===== src/rtl/comparator_pkg.sv =====
// Shared definitions for the comparator result path: result bit positions,
// legal one-hot result codes and the monitor FSM encoding.
package comparator_pkg;

  localparam int R_GT = 2;
  localparam int R_EQ = 1;
  localparam int R_LT = 0;

  localparam logic [2:0] R_CODE_GT = 3'b100;
  localparam logic [2:0] R_CODE_EQ = 3'b010;
  localparam logic [2:0] R_CODE_LT = 3'b001;

  typedef enum logic [1:0] {
    ST_IDLE  = 2'd0,
    ST_RUN   = 2'd1,
    ST_FAULT = 2'd2
  } state_e;

endpackage


===== src/rtl/sat_counter.sv =====
// Saturating up-counter with synchronous clear and load-to-one; it holds
// at all-ones instead of wrapping.
module sat_counter #(
  parameter int W = 8
) (
  input  logic         clk,
  input  logic         rst_n,
  input  logic         clr,
  input  logic         inc,
  input  logic         ld1,
  output logic [W-1:0] q
);

  localparam logic [W-1:0] MAX = {W{1'b1}};

  logic [W-1:0] q_q;
  logic [W-1:0] q_d;

  // clr beats ld1, which beats inc
  always_comb begin
    q_d = q_q;
    if (clr) begin
      q_d = '0;
    end else if (ld1) begin
      q_d = W'(1);
    end else if (inc && (q_q != MAX)) begin
      q_d = q_q + W'(1);
    end
  end

  always_ff @(posedge clk or negedge rst_n) begin
    if (!rst_n) begin
      q_q <= '0;
    end else begin
      q_q <= q_d;
    end
  end

  assign q = q_q;

endmodule


===== src/rtl/comparator_result_monitor.sv =====
// Registers comparator results with their operands, keeps saturating outcome
// and run-length statistics, and latches a fault on illegal or wrong results.
module comparator_result_monitor
  import comparator_pkg::*;
#(
  parameter int N          = 4,
  parameter int CNT_W      = 8,
  parameter int RUN_THRESH = 3
) (
  input  logic             CLK,
  input  logic             RST_N,
  input  logic             IN_VALID,
  input  logic             CLR,
  input  logic [N-1:0]     A,
  input  logic [N-1:0]     B,
  input  logic [2:0]       R,
  output logic             OUT_VALID,
  output logic [N-1:0]     A_Q,
  output logic [N-1:0]     B_Q,
  output logic [2:0]       R_Q,
  output logic [CNT_W-1:0] GT_CNT,
  output logic [CNT_W-1:0] EQ_CNT,
  output logic [CNT_W-1:0] LT_CNT,
  output logic [CNT_W-1:0] RUN_LEN,
  output logic             STREAK,
  output logic             ERR
);

  state_e       state_q;
  logic [N-1:0] a_q;
  logic [N-1:0] b_q;
  logic [2:0]   r_q;
  logic         out_valid_q;
  logic         err_q;

  logic [2:0] rel_code;
  logic       take;
  logic       accept;
  logic       same_run;

  // The expected code is recomputed from the operands, so an illegal code and
  // a legal-but-wrong code are caught by the same inequality.
  always_comb begin
    if (A > B) begin
      rel_code = R_CODE_GT;
    end else if (A == B) begin
      rel_code = R_CODE_EQ;
    end else begin
      rel_code = R_CODE_LT;
    end
  end

  assign take     = IN_VALID && !CLR && (state_q != ST_FAULT);
  assign accept   = take && (R == rel_code);
  assign same_run = (state_q == ST_RUN) && (R == r_q);

  always_ff @(posedge CLK or negedge RST_N) begin
    if (!RST_N) begin
      state_q     <= ST_IDLE;
      a_q         <= '0;
      b_q         <= '0;
      r_q         <= '0;
      out_valid_q <= 1'b0;
      err_q       <= 1'b0;
    end else begin
      out_valid_q <= 1'b0;
      if (CLR) begin
        state_q <= ST_IDLE;
        a_q     <= '0;
        b_q     <= '0;
        r_q     <= '0;
        err_q   <= 1'b0;
      end else if (take) begin
        if (R == rel_code) begin
          a_q         <= A;
          b_q         <= B;
          r_q         <= R;
          out_valid_q <= 1'b1;
          state_q     <= ST_RUN;
        end else begin
          err_q   <= 1'b1;
          state_q <= ST_FAULT;
        end
      end
    end
  end

  sat_counter #(.W(CNT_W)) u_gt_cnt (
    .clk   (CLK),
    .rst_n (RST_N),
    .clr   (CLR),
    .inc   (accept && R[R_GT]),
    .ld1   (1'b0),
    .q     (GT_CNT)
  );

  sat_counter #(.W(CNT_W)) u_eq_cnt (
    .clk   (CLK),
    .rst_n (RST_N),
    .clr   (CLR),
    .inc   (accept && R[R_EQ]),
    .ld1   (1'b0),
    .q     (EQ_CNT)
  );

  sat_counter #(.W(CNT_W)) u_lt_cnt (
    .clk   (CLK),
    .rst_n (RST_N),
    .clr   (CLR),
    .inc   (accept && R[R_LT]),
    .ld1   (1'b0),
    .q     (LT_CNT)
  );

  // A new outcome (or the first after idle) restarts the run at one.
  sat_counter #(.W(CNT_W)) u_run_len (
    .clk   (CLK),
    .rst_n (RST_N),
    .clr   (CLR),
    .inc   (accept && same_run),
    .ld1   (accept && !same_run),
    .q     (RUN_LEN)
  );

  assign STREAK    = (RUN_LEN >= CNT_W'(RUN_THRESH));
  assign OUT_VALID = out_valid_q;
  assign A_Q       = a_q;
  assign B_Q       = b_q;
  assign R_Q       = r_q;
  assign ERR       = err_q;

endmodule

===== config.mk =====
export PLATFORM = ihp-sg13g2
export DESIGN_NAME = comparator_result_monitor
export DESIGN_NICKNAME = d
export VERILOG_FILES = /design/src/rtl/comparator_pkg.sv /design/src/rtl/sat_counter.sv /design/src/rtl/comparator_result_monitor.sv
export SDC_FILE = /design/constraint.sdc
export NUM_CORES = 1
export LEC_CHECK = 0
export BUFFER_PORTS_ARGS = -buffer_cell sg13g2_buf_2
export CORE_MARGIN = 30
export CORE_UTILIZATION = 40
export DETAILED_ROUTE_END_ITERATION = 10
export PLACE_DENSITY = 0.62
export SYNTH_ARGS = -nofsm -noshare
export SYNTH_HDL_FRONTEND = slang
export SYNTH_SLANG_ARGS = --single-unit

===== constraint.sdc =====
create_clock -name CLK -period 1.5 [get_ports CLK]
set_clock_uncertainty 0.15 [all_clocks]
set_input_delay 0.225 -clock CLK [delete_from_list [all_inputs] [get_ports CLK]]
set_output_delay 0.225 -clock CLK [all_outputs]
set_load 0.01 [all_outputs]

=== Word level (Yosys, flattened, before mapping) ===
Cells that the tools add are included.

* Register bits: 47
* Input port bits: 15
* Word-level logic and storage cells: 78

* Add/subtract/negate cells: 4
* Magnitude comparators: 2
* Equal/unequal tests: 10
* Mux-type cells: 29
* Reductions and logical operators: 23

{| class="wikitable"
|+ Operator list
! kind !! number
|-
| $mux 8 || 9
|-
| $add 8x1->8 const B || 4
|-
| $ne 8x8->1 const B || 4
|-
| $mux 4 || 6
|-
| $logic_and 1x1->1 || 13
|-
| $mux 3 || 4
|-
| $reduce_bool 2->1 || 5
|-
| $ge 8x2->1 const B || 1
|-
| $mux 2 || 4
|-
| $eq 3x3->1 || 2
|-
| $mux 1 || 6
|-
| $eq 4x4->1 || 1
|-
| $gt 4x4->1 || 1
|-
| $ne 2x2->1 const B || 2
|-
| $reduce_and 2->1 || 2
|-
| $reduce_bool 3->1 || 1
|-
| $eq 2x1->1 const B || 1
|-
| $logic_not 1->1 || 2
|}

=== Depth between registers and ports, before layout ===
Gate-level depths: netlist (run 1).

* Depth after elaboration: 10
* Mapped depth: 9
* Mapped depth without buffers: 7

=== Cells and area by module ===
A second synthesis (run 1) with hierarchy kept.

* Cells, all modules: 295
* Area total of the unflattened synthesis: 4820.9 µm²

{| class="wikitable"
|+ Modules (own cells, without submodules)
! module !! times used !! cells an instance !! area each (µm²)
|-
| sat_counter || 4 || 48 || 812.9
|-
| comparator_result_monitor || 1 || 103 || 1569.5
|}

=== Least setup slack after synthesis (run 1) ===
Ideal clock, no wire load.

* Path type: input-to-reg
* Start: input port B[3]
* End: register b_q[1] (netlist: B_Q[1])
* Library setup time: 0.118 ns
* Data arrival time: 1.194 ns
* Setup slack: 0.038 ns
* Stages: 9
* Path buffers: 2
* Cells stage by stage: xor2_1 > nor4_2 > or2_1 > nor2_1 > a221oi_1 > buf_2 > nor2_1 > buf_4 > mux2_1

* Cells in the longest elaborated chain, start to end: 6
* Elaborated cells between the ends (all ways): 7

{| class="wikitable"
|+ RTL lines
! what !! line !! RTL
|-
| from (decl) || comparator_result_monitor.sv:15 || <nowiki>input logic [N-1:0] B,</nowiki>
|-
| branches (longest 2 deep; another with $gt 4x4->1) || - ||
|-
| $mux 3 * || comparator_result_monitor.sv:44 || <nowiki>if (A > B) begin</nowiki>
|-
| $eq 3x3->1 * || comparator_result_monitor.sv:74 || <nowiki>if (R == rel_code) begin</nowiki>
|-
| $reduce_bool 2->1 (no line) * || - ||
|-
| $reduce_and 2->1 (no line) * || - ||
|-
| to (signal assigned) || comparator_result_monitor.sv:61 || <nowiki>b_q <= '0;</nowiki>
|-
| to (signal assigned) || comparator_result_monitor.sv:70 || <nowiki>b_q <= '0;</nowiki>
|-
| to (signal assigned) || comparator_result_monitor.sv:76 || <nowiki>b_q <= B;</nowiki>
|-
| to (decl) || comparator_result_monitor.sv:31 || <nowiki>logic [N-1:0] b_q;</nowiki>
|}

Mark *: on every way between the ends.
A chain may end at the register's enable or synchronous reset.

=== Worst setup path after layout (run 1) ===
* Start: input port B[0]
* End: register a_q[1] (netlist: A_Q[1])

* Cells in the longest elaborated chain, start to end: 6
* Elaborated cells between the ends (all ways): 7

{| class="wikitable"
|+ RTL lines
! what !! line !! RTL
|-
| branches (longest 2 deep; another with $gt 4x4->1) || - ||
|-
| $mux 3 * || comparator_result_monitor.sv:44 ||
|-
| $eq 3x3->1 * || comparator_result_monitor.sv:74 ||
|-
| $reduce_bool 2->1 (no line) * || - ||
|-
| $reduce_and 2->1 (no line) * || - ||
|-
| to (signal assigned) || comparator_result_monitor.sv:60 || <nowiki>a_q <= '0;</nowiki>
|-
| to (signal assigned) || comparator_result_monitor.sv:69 || <nowiki>a_q <= '0;</nowiki>
|-
| to (signal assigned) || comparator_result_monitor.sv:75 || <nowiki>a_q <= A;</nowiki>
|-
| to (decl) || comparator_result_monitor.sv:30 || <nowiki>logic [N-1:0] a_q;</nowiki>
|}

Marks and branches as above.

==> run metrics, run 1 <==
Root Buffer buf_4; Post-Syn Instances 321; post-synthesis mux area share 2.94%; leakage power just under 400 nW; die width 171 um; Layout Cells excl Fill 460; outcome finished clean; layout cell share with drive strength beyond 1 21.3%; worst relative slew slack 90.2%; Slew Viols, Final 0; Max Cap Viol 0; Arrival @ worst endpoint about 1.4 ns; total grt overflow 0; max-fanout violation count 0; Synth area leaders dfrbpq_1 47%, nor2_1 5.0%, nand2_1 4.1%, xor2_1 4.1%, nor2b_1 3.7%; overall routing resource usage between 5 and 6%; critical-path maximum fanout 8; post-cts hold buffer count 0; CTS Buffer Depth 2; n_diodes 0; compound-gate portion of the synthesized area 8.29%; CTS tree done; synthesized cell area just under 5000 sq um; Area growth, synth to finish 26.8%; Post-DP Area 6030 sq um; H-tree depth 3; post-synthesis simple-gate area fraction 30.6%; post-synth top area cell dfrbpq_1; via-per-instance ratio 5.67; Syn. warnings 1; I/O pin count 61; Final Wtd Congestion 0.501; TritonCTS Buffers 9; Synth Flop Type dfrbpq_1; Pwr Total roughly 0.0024 W; Distinct cells, synth 28; final core occ 51.6%; RSZ-0062 raised after global routing true; # rows 29; PortBufs 60; slack of the critical path 0.0331 ns; kind of critical path primary input to flip-flop; TritonRoute pass-1 iters 4; Yosys reg bits 47; Final Hold Fails 0; Startpoint Class primary input; DRC violations left 0; main combinational cell family by area after synthesis simple AND/OR/NAND/NOR gates; Power Density ~390 nW/um^2; post-synthesis xor/xnor area fraction 7.05%; largest net degree at the start of global routing 9; Worst-path clk slew approximately 0.050 ns; CORE AREA 12,200 sq um; final setup fails 0; die height 171 um; Die Area 29,300 sq um; Worst Hold Class primary input to async pin; post-synthesis sequential area ratio 46.6%; TAP cells 0; period utilization 97.8%; Least-Margin Pin Slew between 0.2 and 0.25 ns; pre-CTS setup slack -0.279 ns; routed wire length 11.1 mm; clock sink total 47; highest clock rate 682 MHz; area fraction of the dominant cell type after synthesis 46.6%; Post-DP HPWL 9.01 mm; nets ~480; global-route wire length before repair between 15 and 20 mm; Mapped Nets about 340; vias in the first global route 2,791; remaining antenna violation count 0; Clock Latency Late Sink 0.23 ns; Finished Cell Area 6270 sq um; antenna violations before repair 0; initial DRC count 135; syn_area_per_cell 15.4 sq um; Worst EP required 1.47 ns; maximum vdd drop between 0.003 and 0.004 V; WL/cell 24.1 um; worst r2r path cells 8; CP Capture Type flip-flop; placed cell count 448; vias 2,610; Starting Density roughly 41%; min Tclk post-route roughly 1.5 ns
placed cells by master (no fill, tap or decap):
cell,n
or2_1,6
nor3_1,7
nand2_1,27
and3_1,4
or4_1,3
nand2_2,1
buf_8,5
nand3_1,17
and2_1,8
inv_2,1
a221oi_1,5
a21oi_1,12
xor2_1,14
xnor2_1,10
nor4_2,2
nor2_1,34
nand2b_2,2
buf_4,10
inv_1,22
buf_2,73
buf_1,63
a21oi_2,1
dfrbpq_1,46
a21o_1,3
nand4_1,12
nand2b_1,6
dfrbpq_2,1
or3_1,2
mux2_1,8
and4_1,4
nor4_1,9
nor3_2,2
o21ai_1,20
nor2b_1,20
stage by stage:
stage                     setup TNS (ns)  hold slack, ns
after global routing             -0.0160          0.0759
after global placement             -5.10           0.132
after CTS                              0          0.0887
final                                  0          0.0949
after detailed placement           -7.26           0.145
after floorplan                        0           0.144
routing by layer:
metal | vias to the layer above | track usage (%) | routed length, um
Metal5 | - | 0 | 0
Metal4 | 0 | 0.0617 | 140
Metal3 | 28 | 8.91 | 5180
Metal2 | 1167 | 12.5 | 5760
Metal1 | 1415 | - | -
cell families after synthesis:
group / after synthesis
simple gates: 166
flops: 47
compound gates: 41
buf+inv: 35
xor+xnor: 24
mux: 8
worst max-delay path, cell delays in order:
cell and delay [ns]:
buf_2 0.07, xor2_1 0.11, nor4_2 0.23, buf_1 0.13, nand2_2 0.05, inv_2 0.03
a221oi_1 0.07, buf_2 0.12, nor2_1 0.12, buf_8 0.12, mux2_1 0.16
Yosys cell counts (all sizes together) (11+ instances only):
library cell,number
nand3,17
xor2,14
nand4,12
nor2,34
nor4,11
a21oi,13
buf,13
nand2,28
dfrbpq,47
inv,22
o21ai,20
nor2b,20
sequential cells by signal, indices dropped and copies added (netlist names):
register	cells
u_run_len.q	8
R_Q	3
OUT_VALID	1
B_Q	4
u_eq_cnt.q	8
ERR	1
A_Q	4
u_gt_cnt.q	8
u_lt_cnt.q	8
state_q	2
worst paths after layout:
check                                 to  slack, ns  startpoint
setup / recovery                  A_Q[1]       0.03        B[0]
hold / removal             u_lt_cnt.q[0]       0.09       RST_N
setup reg to reg           u_eq_cnt.q[2]       0.11  state_q[1]
hold reg to reg                      ERR       0.15         ERR
max in group asynchronous         B_Q[2]       0.79       RST_N
min in group CLK              state_q[1]       0.12    IN_VALID
area by class of cell:
type,instances,area (sq um)
timing repair buffer,142,1250
multi-input combinational,239,2450
sequential,47,2300
inverter,22,122
clock inverter,1,5.44
clock buffer,9,131
fill,723,5890
what timing repair did:
action,4_1_cts,5_1_grt
cloned,0,0
pin swaps,1,11
setup buffers,1,2
resized for setup,0,16
setup endpoints to repair,4,21
power breakdown:
| part | switching (W) | internal [W] |
|---|---|---|
| Clock | 0.000277 | 0.000223 |
| Sequential | 0.00000521 | 0.00170 |
| Combinational | 0.000118 | 0.0000954 |
| Total | 0.000401 | 0.00202 |
(Power assumes the default switching activity.)
==> inputs of run 2 (changes only) <==
==> constraint.sdc (replaced) <==
create_clock -name CLK -period 1.3 [get_ports CLK]
set_clock_uncertainty 0.15 [all_clocks]
set_input_delay 0.195 -clock CLK [delete_from_list [all_inputs] [get_ports CLK]]
set_output_delay 0.195 -clock CLK [all_outputs]
set_load 0.01 [all_outputs]
==> run 2 against run 1 <==
Highest routed layer is now Metal5. First-iteration DRC count up 33%. Global-route usage grew 0.15 points. The flow now finishes with violations (negative setup slack). Cell count rose by 7.8%. Sequential share of layout area down 2.8 points. Register-to-register slack got worse by 0.14 ns. Sequential power rose by 15%. Clock-buffer cell count unchanged. Via count up 5.7%.
==> run metrics, run 2 (synthesis results as in run 1) <==
antenna violations before repair 0 (unchanged); total grt overflow 0 (unchanged); die height 171 um (unchanged); RR Endpoint u_run_len.q[2]; clock sink total 47 (unchanged); Starting Density 40.7% (unchanged); Sequential cell area 2300 sq um (about the same); kind of critical path primary input to flip-flop; Clock Latency Late Sink 0.23 ns (about the same); origin of the worst setup path A[1]; routed wire length 11.7 mm (+5.8%); Post-DP Area 6260 sq um (+3.8%); initial DRC count 180 (+33%); final setup fails 35 (+35); Worst Hold Class primary input to flip-flop; Worst setup endpoint u_run_len.q[0]; Fill cells 713 (-1.4%); Hold WS 0.0144 ns (-0.0805 ns); Worst-path clk slew 0.04 ns (about the same); H-tree depth 3 (unchanged); PortBufs 60 (unchanged); area of the multi-input gates 2560 sq um (+4.3%); CP Capture Type flip-flop; worst r2r path cells 8 (unchanged); commonest cells after routing, fill and taps aside 91 x buf_1, 73 x buf_2, 47 x dfrbpq_1, 29 x nor2_1, 25 x nand2_1; Final Hold Fails 0 (unchanged); Slew Viols, Final 0 (unchanged); worst r2r src u_run_len.q[3]; Least-Margin Pin Slew 0.238 ns (-0.00875 ns); vias 2,758 (+5.7%); Root Buffer buf_4; WL/cell 23.6 um (-1.9%); outcome complete, but fails checks; via-per-instance ratio 5.56 (-2.0%); RSZ-0062 raised after global routing true; Power Density 416 nW/um^2 (+7.7%); layout cell share with drive strength beyond 1 24.6% (+3.3 points); leakage power 367 nW (-7.0%); failing checks negative setup slack; vias in the first global route 2,843 (+1.9%); Finished Cell Area 6770 sq um (+8.1%); Max Cap Viol 0 (unchanged); global-route wire length before repair 17.9 mm (+2.5%); highest clock rate 712 MHz; Arrival @ worst endpoint 1.34 ns (-0.09 ns); post-cts hold buffer count 0 (unchanged); TritonCTS Buffers 9 (unchanged); nets 512 (+7.6%); max-fanout violation count 0 (unchanged); Worst EP required 1.23 ns (-0.24 ns); TritonRoute pass-1 iters 4 (unchanged); period utilization 108%; Die Area 29,300 sq um (unchanged); Setup TNS Final -2.03 ns (-2.03 ns); maximum vdd drop 0.00417 V (+15%); overall routing resource usage 5.42% (+0.15 points); TAP cells 0 (unchanged); CTS tree done; min Tclk post-route approximately 1.4 ns; I/O pin count 61 (unchanged); die width 171 um (unchanged); Area growth, synth to finish 37.0%; Final Wtd Congestion 0.514 (+2.6%); most common cell after layout, fill and taps aside buf_1; R2R setup slack -0.03 ns (-0.14 ns); DRC violations left 0 (unchanged); slack of the critical path -0.105 ns (-0.138 ns); Startpoint Class primary input; critical-path maximum fanout 6 (-2); Post-DP HPWL 9.23 mm (+2.4%); worst relative slew slack 90.5% (+0.35 points); CORE AREA 12,200 sq um (unchanged); largest net degree at the start of global routing 9 (unchanged); n_diodes 0 (unchanged); CTS Buffer Depth 2 (unchanged); # rows 29 (unchanged); remaining antenna violation count 0 (unchanged)
-- run 2: worst max-delay path: stages --
cell and delay [ns]:
buf_2 0.07, xor2_1 0.11, nor4_2 0.23, or2_1 0.15
nor2_2 0.04, a221oi_1 0.13, buf_2 0.15, nor2_2 0.07
buf_1 0.07, a221oi_1 0.13
-- run 2: layer usage --
layer	routed length [um]	up-vias	global-route usage [%]
Metal1	-	1492	-
Metal2	6170	1203	13.9
Metal3	5070	60	8.40
Metal4	449	3	0
Metal5	29	-	0
-- run 2: through the flow --
step	std cells	util, %	setup slack, ns	total power (W)
2_1_floorplan	321	-	-0.122	0.00211
3_3_place_gp	472	51.5	-0.323	0.00224
3_5_place_dp	472	51.5	-0.369	0.00224
4_1_cts	489	53.9	-0.0584	0.00282
5_1_grt	496	55.7	-0.136	0.00291
6_report	496	55.7	-0.105	0.00282
-- run 2: final cells by class --
class	count	area share, %
Clock buffer	9	1.93
Sequential cell	47	34.0
Clock inverter	1	0.0803
Inverter	22	1.85
Multi-Input combinational cell	239	37.8
Timing Repair Buffer	178	24.4
-- run 2: how the worst min path moves through the flow --
stage | startpoint | endpoint | slack (ns) | cells past startpoint
2_1_floorplan | RST_N | A_Q[0] | 0.14 | 0
3_3_place_gp | ERR | ERR | 0.13 | 2
3_5_place_dp | ERR | ERR | 0.14 | 2
4_1_cts | CLR | u_lt_cnt.q[5] | 0.005 | 2
5_1_grt | CLR | u_lt_cnt.q[5] | 0.007 | 2
6_report | CLR | u_lt_cnt.q[5] | 0.01 | 2
-- run 2: repair_timing --
| action | 4_1_cts | 5_1_grt |
|---|---|---|
| setup buffers | 7 | 8 |
| gates resized for setup | 16 | 25 |
| pin swaps | 16 | 21 |
| setup endpoints to repair | 33 | 46 |
-- run 2: where the power goes --
part	switching [W]	internal, W	total [W]
combinational	0.000148	0.000135	0.000283
sequential	0.00000484	0.00197	0.00197
clock	0.000308	0.000257	0.000565
total	0.000460	0.00236	0.00282
==> inputs of run 3 (changes only) <==
--- a/config.mk
+++ b/config.mk
@@ -6,10 +6,12 @@
 export NUM_CORES = 1
 export LEC_CHECK = 0
 export BUFFER_PORTS_ARGS = -buffer_cell sg13g2_buf_2
+export CELL_PAD_IN_SITES_DETAIL_PLACEMENT = 2
+export CELL_PAD_IN_SITES_GLOBAL_PLACEMENT = 2
 export CORE_MARGIN = 30
-export CORE_UTILIZATION = 40
+export CORE_UTILIZATION = 32
 export DETAILED_ROUTE_END_ITERATION = 10
-export PLACE_DENSITY = 0.62
+export PLACE_DENSITY_LB_ADDON = 0.1
 export SYNTH_ARGS = -nofsm -noshare
 export SYNTH_HDL_FRONTEND = slang
 export SYNTH_SLANG_ARGS = --single-unit
==> run 3 against run 2 <==
The run still ends with negative setup slack unresolved. Critical path depth up 1. Clock-buffer cell count unchanged. Register-to-register slack worse by 0.04 ns. Highest routed layer is now Metal4.
==> run metrics, run 3 (synthesis results as in run 1) <==
outcome complete, but fails checks; failing checks negative setup slack; remaining antenna violation count 0 (unchanged); critical-path maximum fanout 8 (+2); via-per-instance ratio 5.73 (+3.0%); # rows 32 (+10%); routed wire length 14.7 mm (+25%); final setup fails 43 (+23%); placed cell count 477 (+1.1%); worst r2r src state_q[1]; cell at the slowest stage of the critical path nor4_2; CP delay by family, top buffers and inverters; Starting Density 33.0% (-7.7 points); Finished Cell Area 7110 sq um (+4.9%); RSZ-0062 raised after global routing true; global-route wire length before repair 21.6 mm (+20%); WL/cell 28.7 um (+22%); CORE AREA 15,000 sq um (+23%); min Tclk post-route 1.46 ns (+0.0532 ns); Worst EP required 1.26 ns (+0.03 ns); post-cts hold buffer count 0 (unchanged); Setup TNS Final -4.42 ns (-2.39 ns); maximum vdd drop 0.00475 V (+14%); Power Density 406 nW/um^2 (-2.6%); DRC violations left 0 (unchanged); vias in the first global route 3,139 (+10%); RR Endpoint u_eq_cnt.q[5]; R2R setup slack -0.07 ns (-0.04 ns); die width 184 um (+7.7%); highest clock rate 686 MHz (-3.7%); period utilization 112% (+4.1 points); Fill cells 1,013 (+42%); Final Wtd Congestion 0.503 (-2.2%); n_diodes 0 (unchanged); initial DRC count 150 (-17%); Clock Latency Late Sink 0.23 ns (about the same); overall routing resource usage 5.55% (+0.13 points); PortBufs 60 (unchanged); Root Buffer buf_4; kind of critical path primary input to flip-flop; Post-DP HPWL 11.0 mm (+19%); total grt overflow 0 (unchanged); Post-DP Area 6330 sq um (+1.2%); Buffers & Inverters on Critical Path 4 (+1); TritonCTS Buffers 9 (unchanged); die height 184 um (+7.7%); slack of the critical path -0.158 ns (-0.0532 ns); worst relative slew slack 91.1% (+0.61 points); Layout Cells excl Fill 511 (+3.0%); H-tree depth 3 (unchanged); commonest cells after routing, fill and taps aside 93 x buf_1, 79 x buf_2, 45 x dfrbpq_1, 28 x nor2_1, 20 x o21ai_1; Arrival @ worst endpoint 1.42 ns (+0.08 ns); leakage power 517 nW (+41%); TAP cells 0 (unchanged); clock sink total 47 (unchanged); Pwr Total 0.00288 W (+2.2%); vias 2,926 (+6.1%); most common cell after layout, fill and taps aside buf_1; Slew Viols, Final 0 (unchanged); CTS tree done; Max Cap Viol 0 (unchanged); nets 527 (+2.9%); layout cell share with drive strength beyond 1 30.1% (+5.5 points); Worst-path clk slew 0.05 ns (about the same); worst-path cell chain buf_16, xor2_1, nor4_2, buf_2, or2_1, nor2_2, a221oi_1, buf_2, nor2_2, buf_8, mux2_1; Sequential cell area 2310 sq um (+0.16%); I/O pin count 61 (unchanged); max-fanout violation count 0 (unchanged); area of the multi-input gates 2630 sq um (+2.7%); CP max stage delay 0.17 ns (-0.06 ns); pre-CTS setup slack -0.398 ns (-0.0289 ns); Die Area 34,000 sq um (+16%); Final Hold Fails 0 (unchanged); Area growth, synth to finish 43.8%; largest net degree at the start of global routing 9 (unchanged); CTS Buffer Depth 2 (unchanged); worst r2r path cells 8 (unchanged); TritonRoute pass-1 iters 4 (unchanged); Worst Hold Class primary input to async pin; antenna violations before repair 0 (unchanged); CP Capture Type flip-flop; Startpoint Class primary input; Least-Margin Pin Slew 0.223 ns (-0.0153 ns)
[run 3: how the worst max path moves through the flow]
stage | start | end | cells past startpoint
3_3_place_gp | A[0] | u_run_len.q[7] | 10
6_report | A[3] | B_Q[1] | 11
2_1_floorplan | A[2] | u_eq_cnt.q[6] | 9
4_1_cts | A[3] | B_Q[1] | 11
5_1_grt | A[3] | u_run_len.q[0] | 11
3_5_place_dp | A[2] | B_Q[1] | 10
[run 3: area by class of cell]
type	count	share of cell area, %
multi-input combinational	239	37.0
sequential	47	32.4
timing repair buffer	193	26.8
clock buffer	9	1.84
inverter	22	1.84
clock inverter	1	0.0766
[run 3: layer usage]
layer   vias to the layer above  part of all wire, %  global-route usage (%)  wire [um]
Metal1                     1521                    -                       -          -
Metal2                     1358                   57                    14.3       8370
Metal3                       47                   41                    8.55       6040
Metal4                        0                  1.9                       0        281
Metal5                        -                    0                       0          0
[run 3: worst reg2reg max path, delay by kind of cell, from the launching register on]
family	cells	stage delay [ns]
AO/OA/AOI/OAI	1	0.15
buffers and inverters	1	0.10
AND/OR/NAND/NOR	5	0.55
XOR/XNOR	1	0.12
flip-flops	1	0.18
[run 3: what timing repair did]
action / CTS / global route
setup buffers: 16 / 14
pin swaps: 37 / 34
setup endpoints to repair: 45 / 47
gates resized for setup: 35 / 39
[run 3: stage by stage]
stage,utilization [%],hold WS (ns)
global route,47.5,0.0524
finish,47.5,0.0769
floorplan,-,0.142
global placement,42.3,0.132
CTS,45.4,0.0633
detailed placement,42.3,0.132
[run 3: power by group]
group	switching (W)	internal [W]
clock	0.000324	0.000257
combinational	0.000169	0.000161
sequential	0.00000453	0.00197
total	0.000497	0.00239
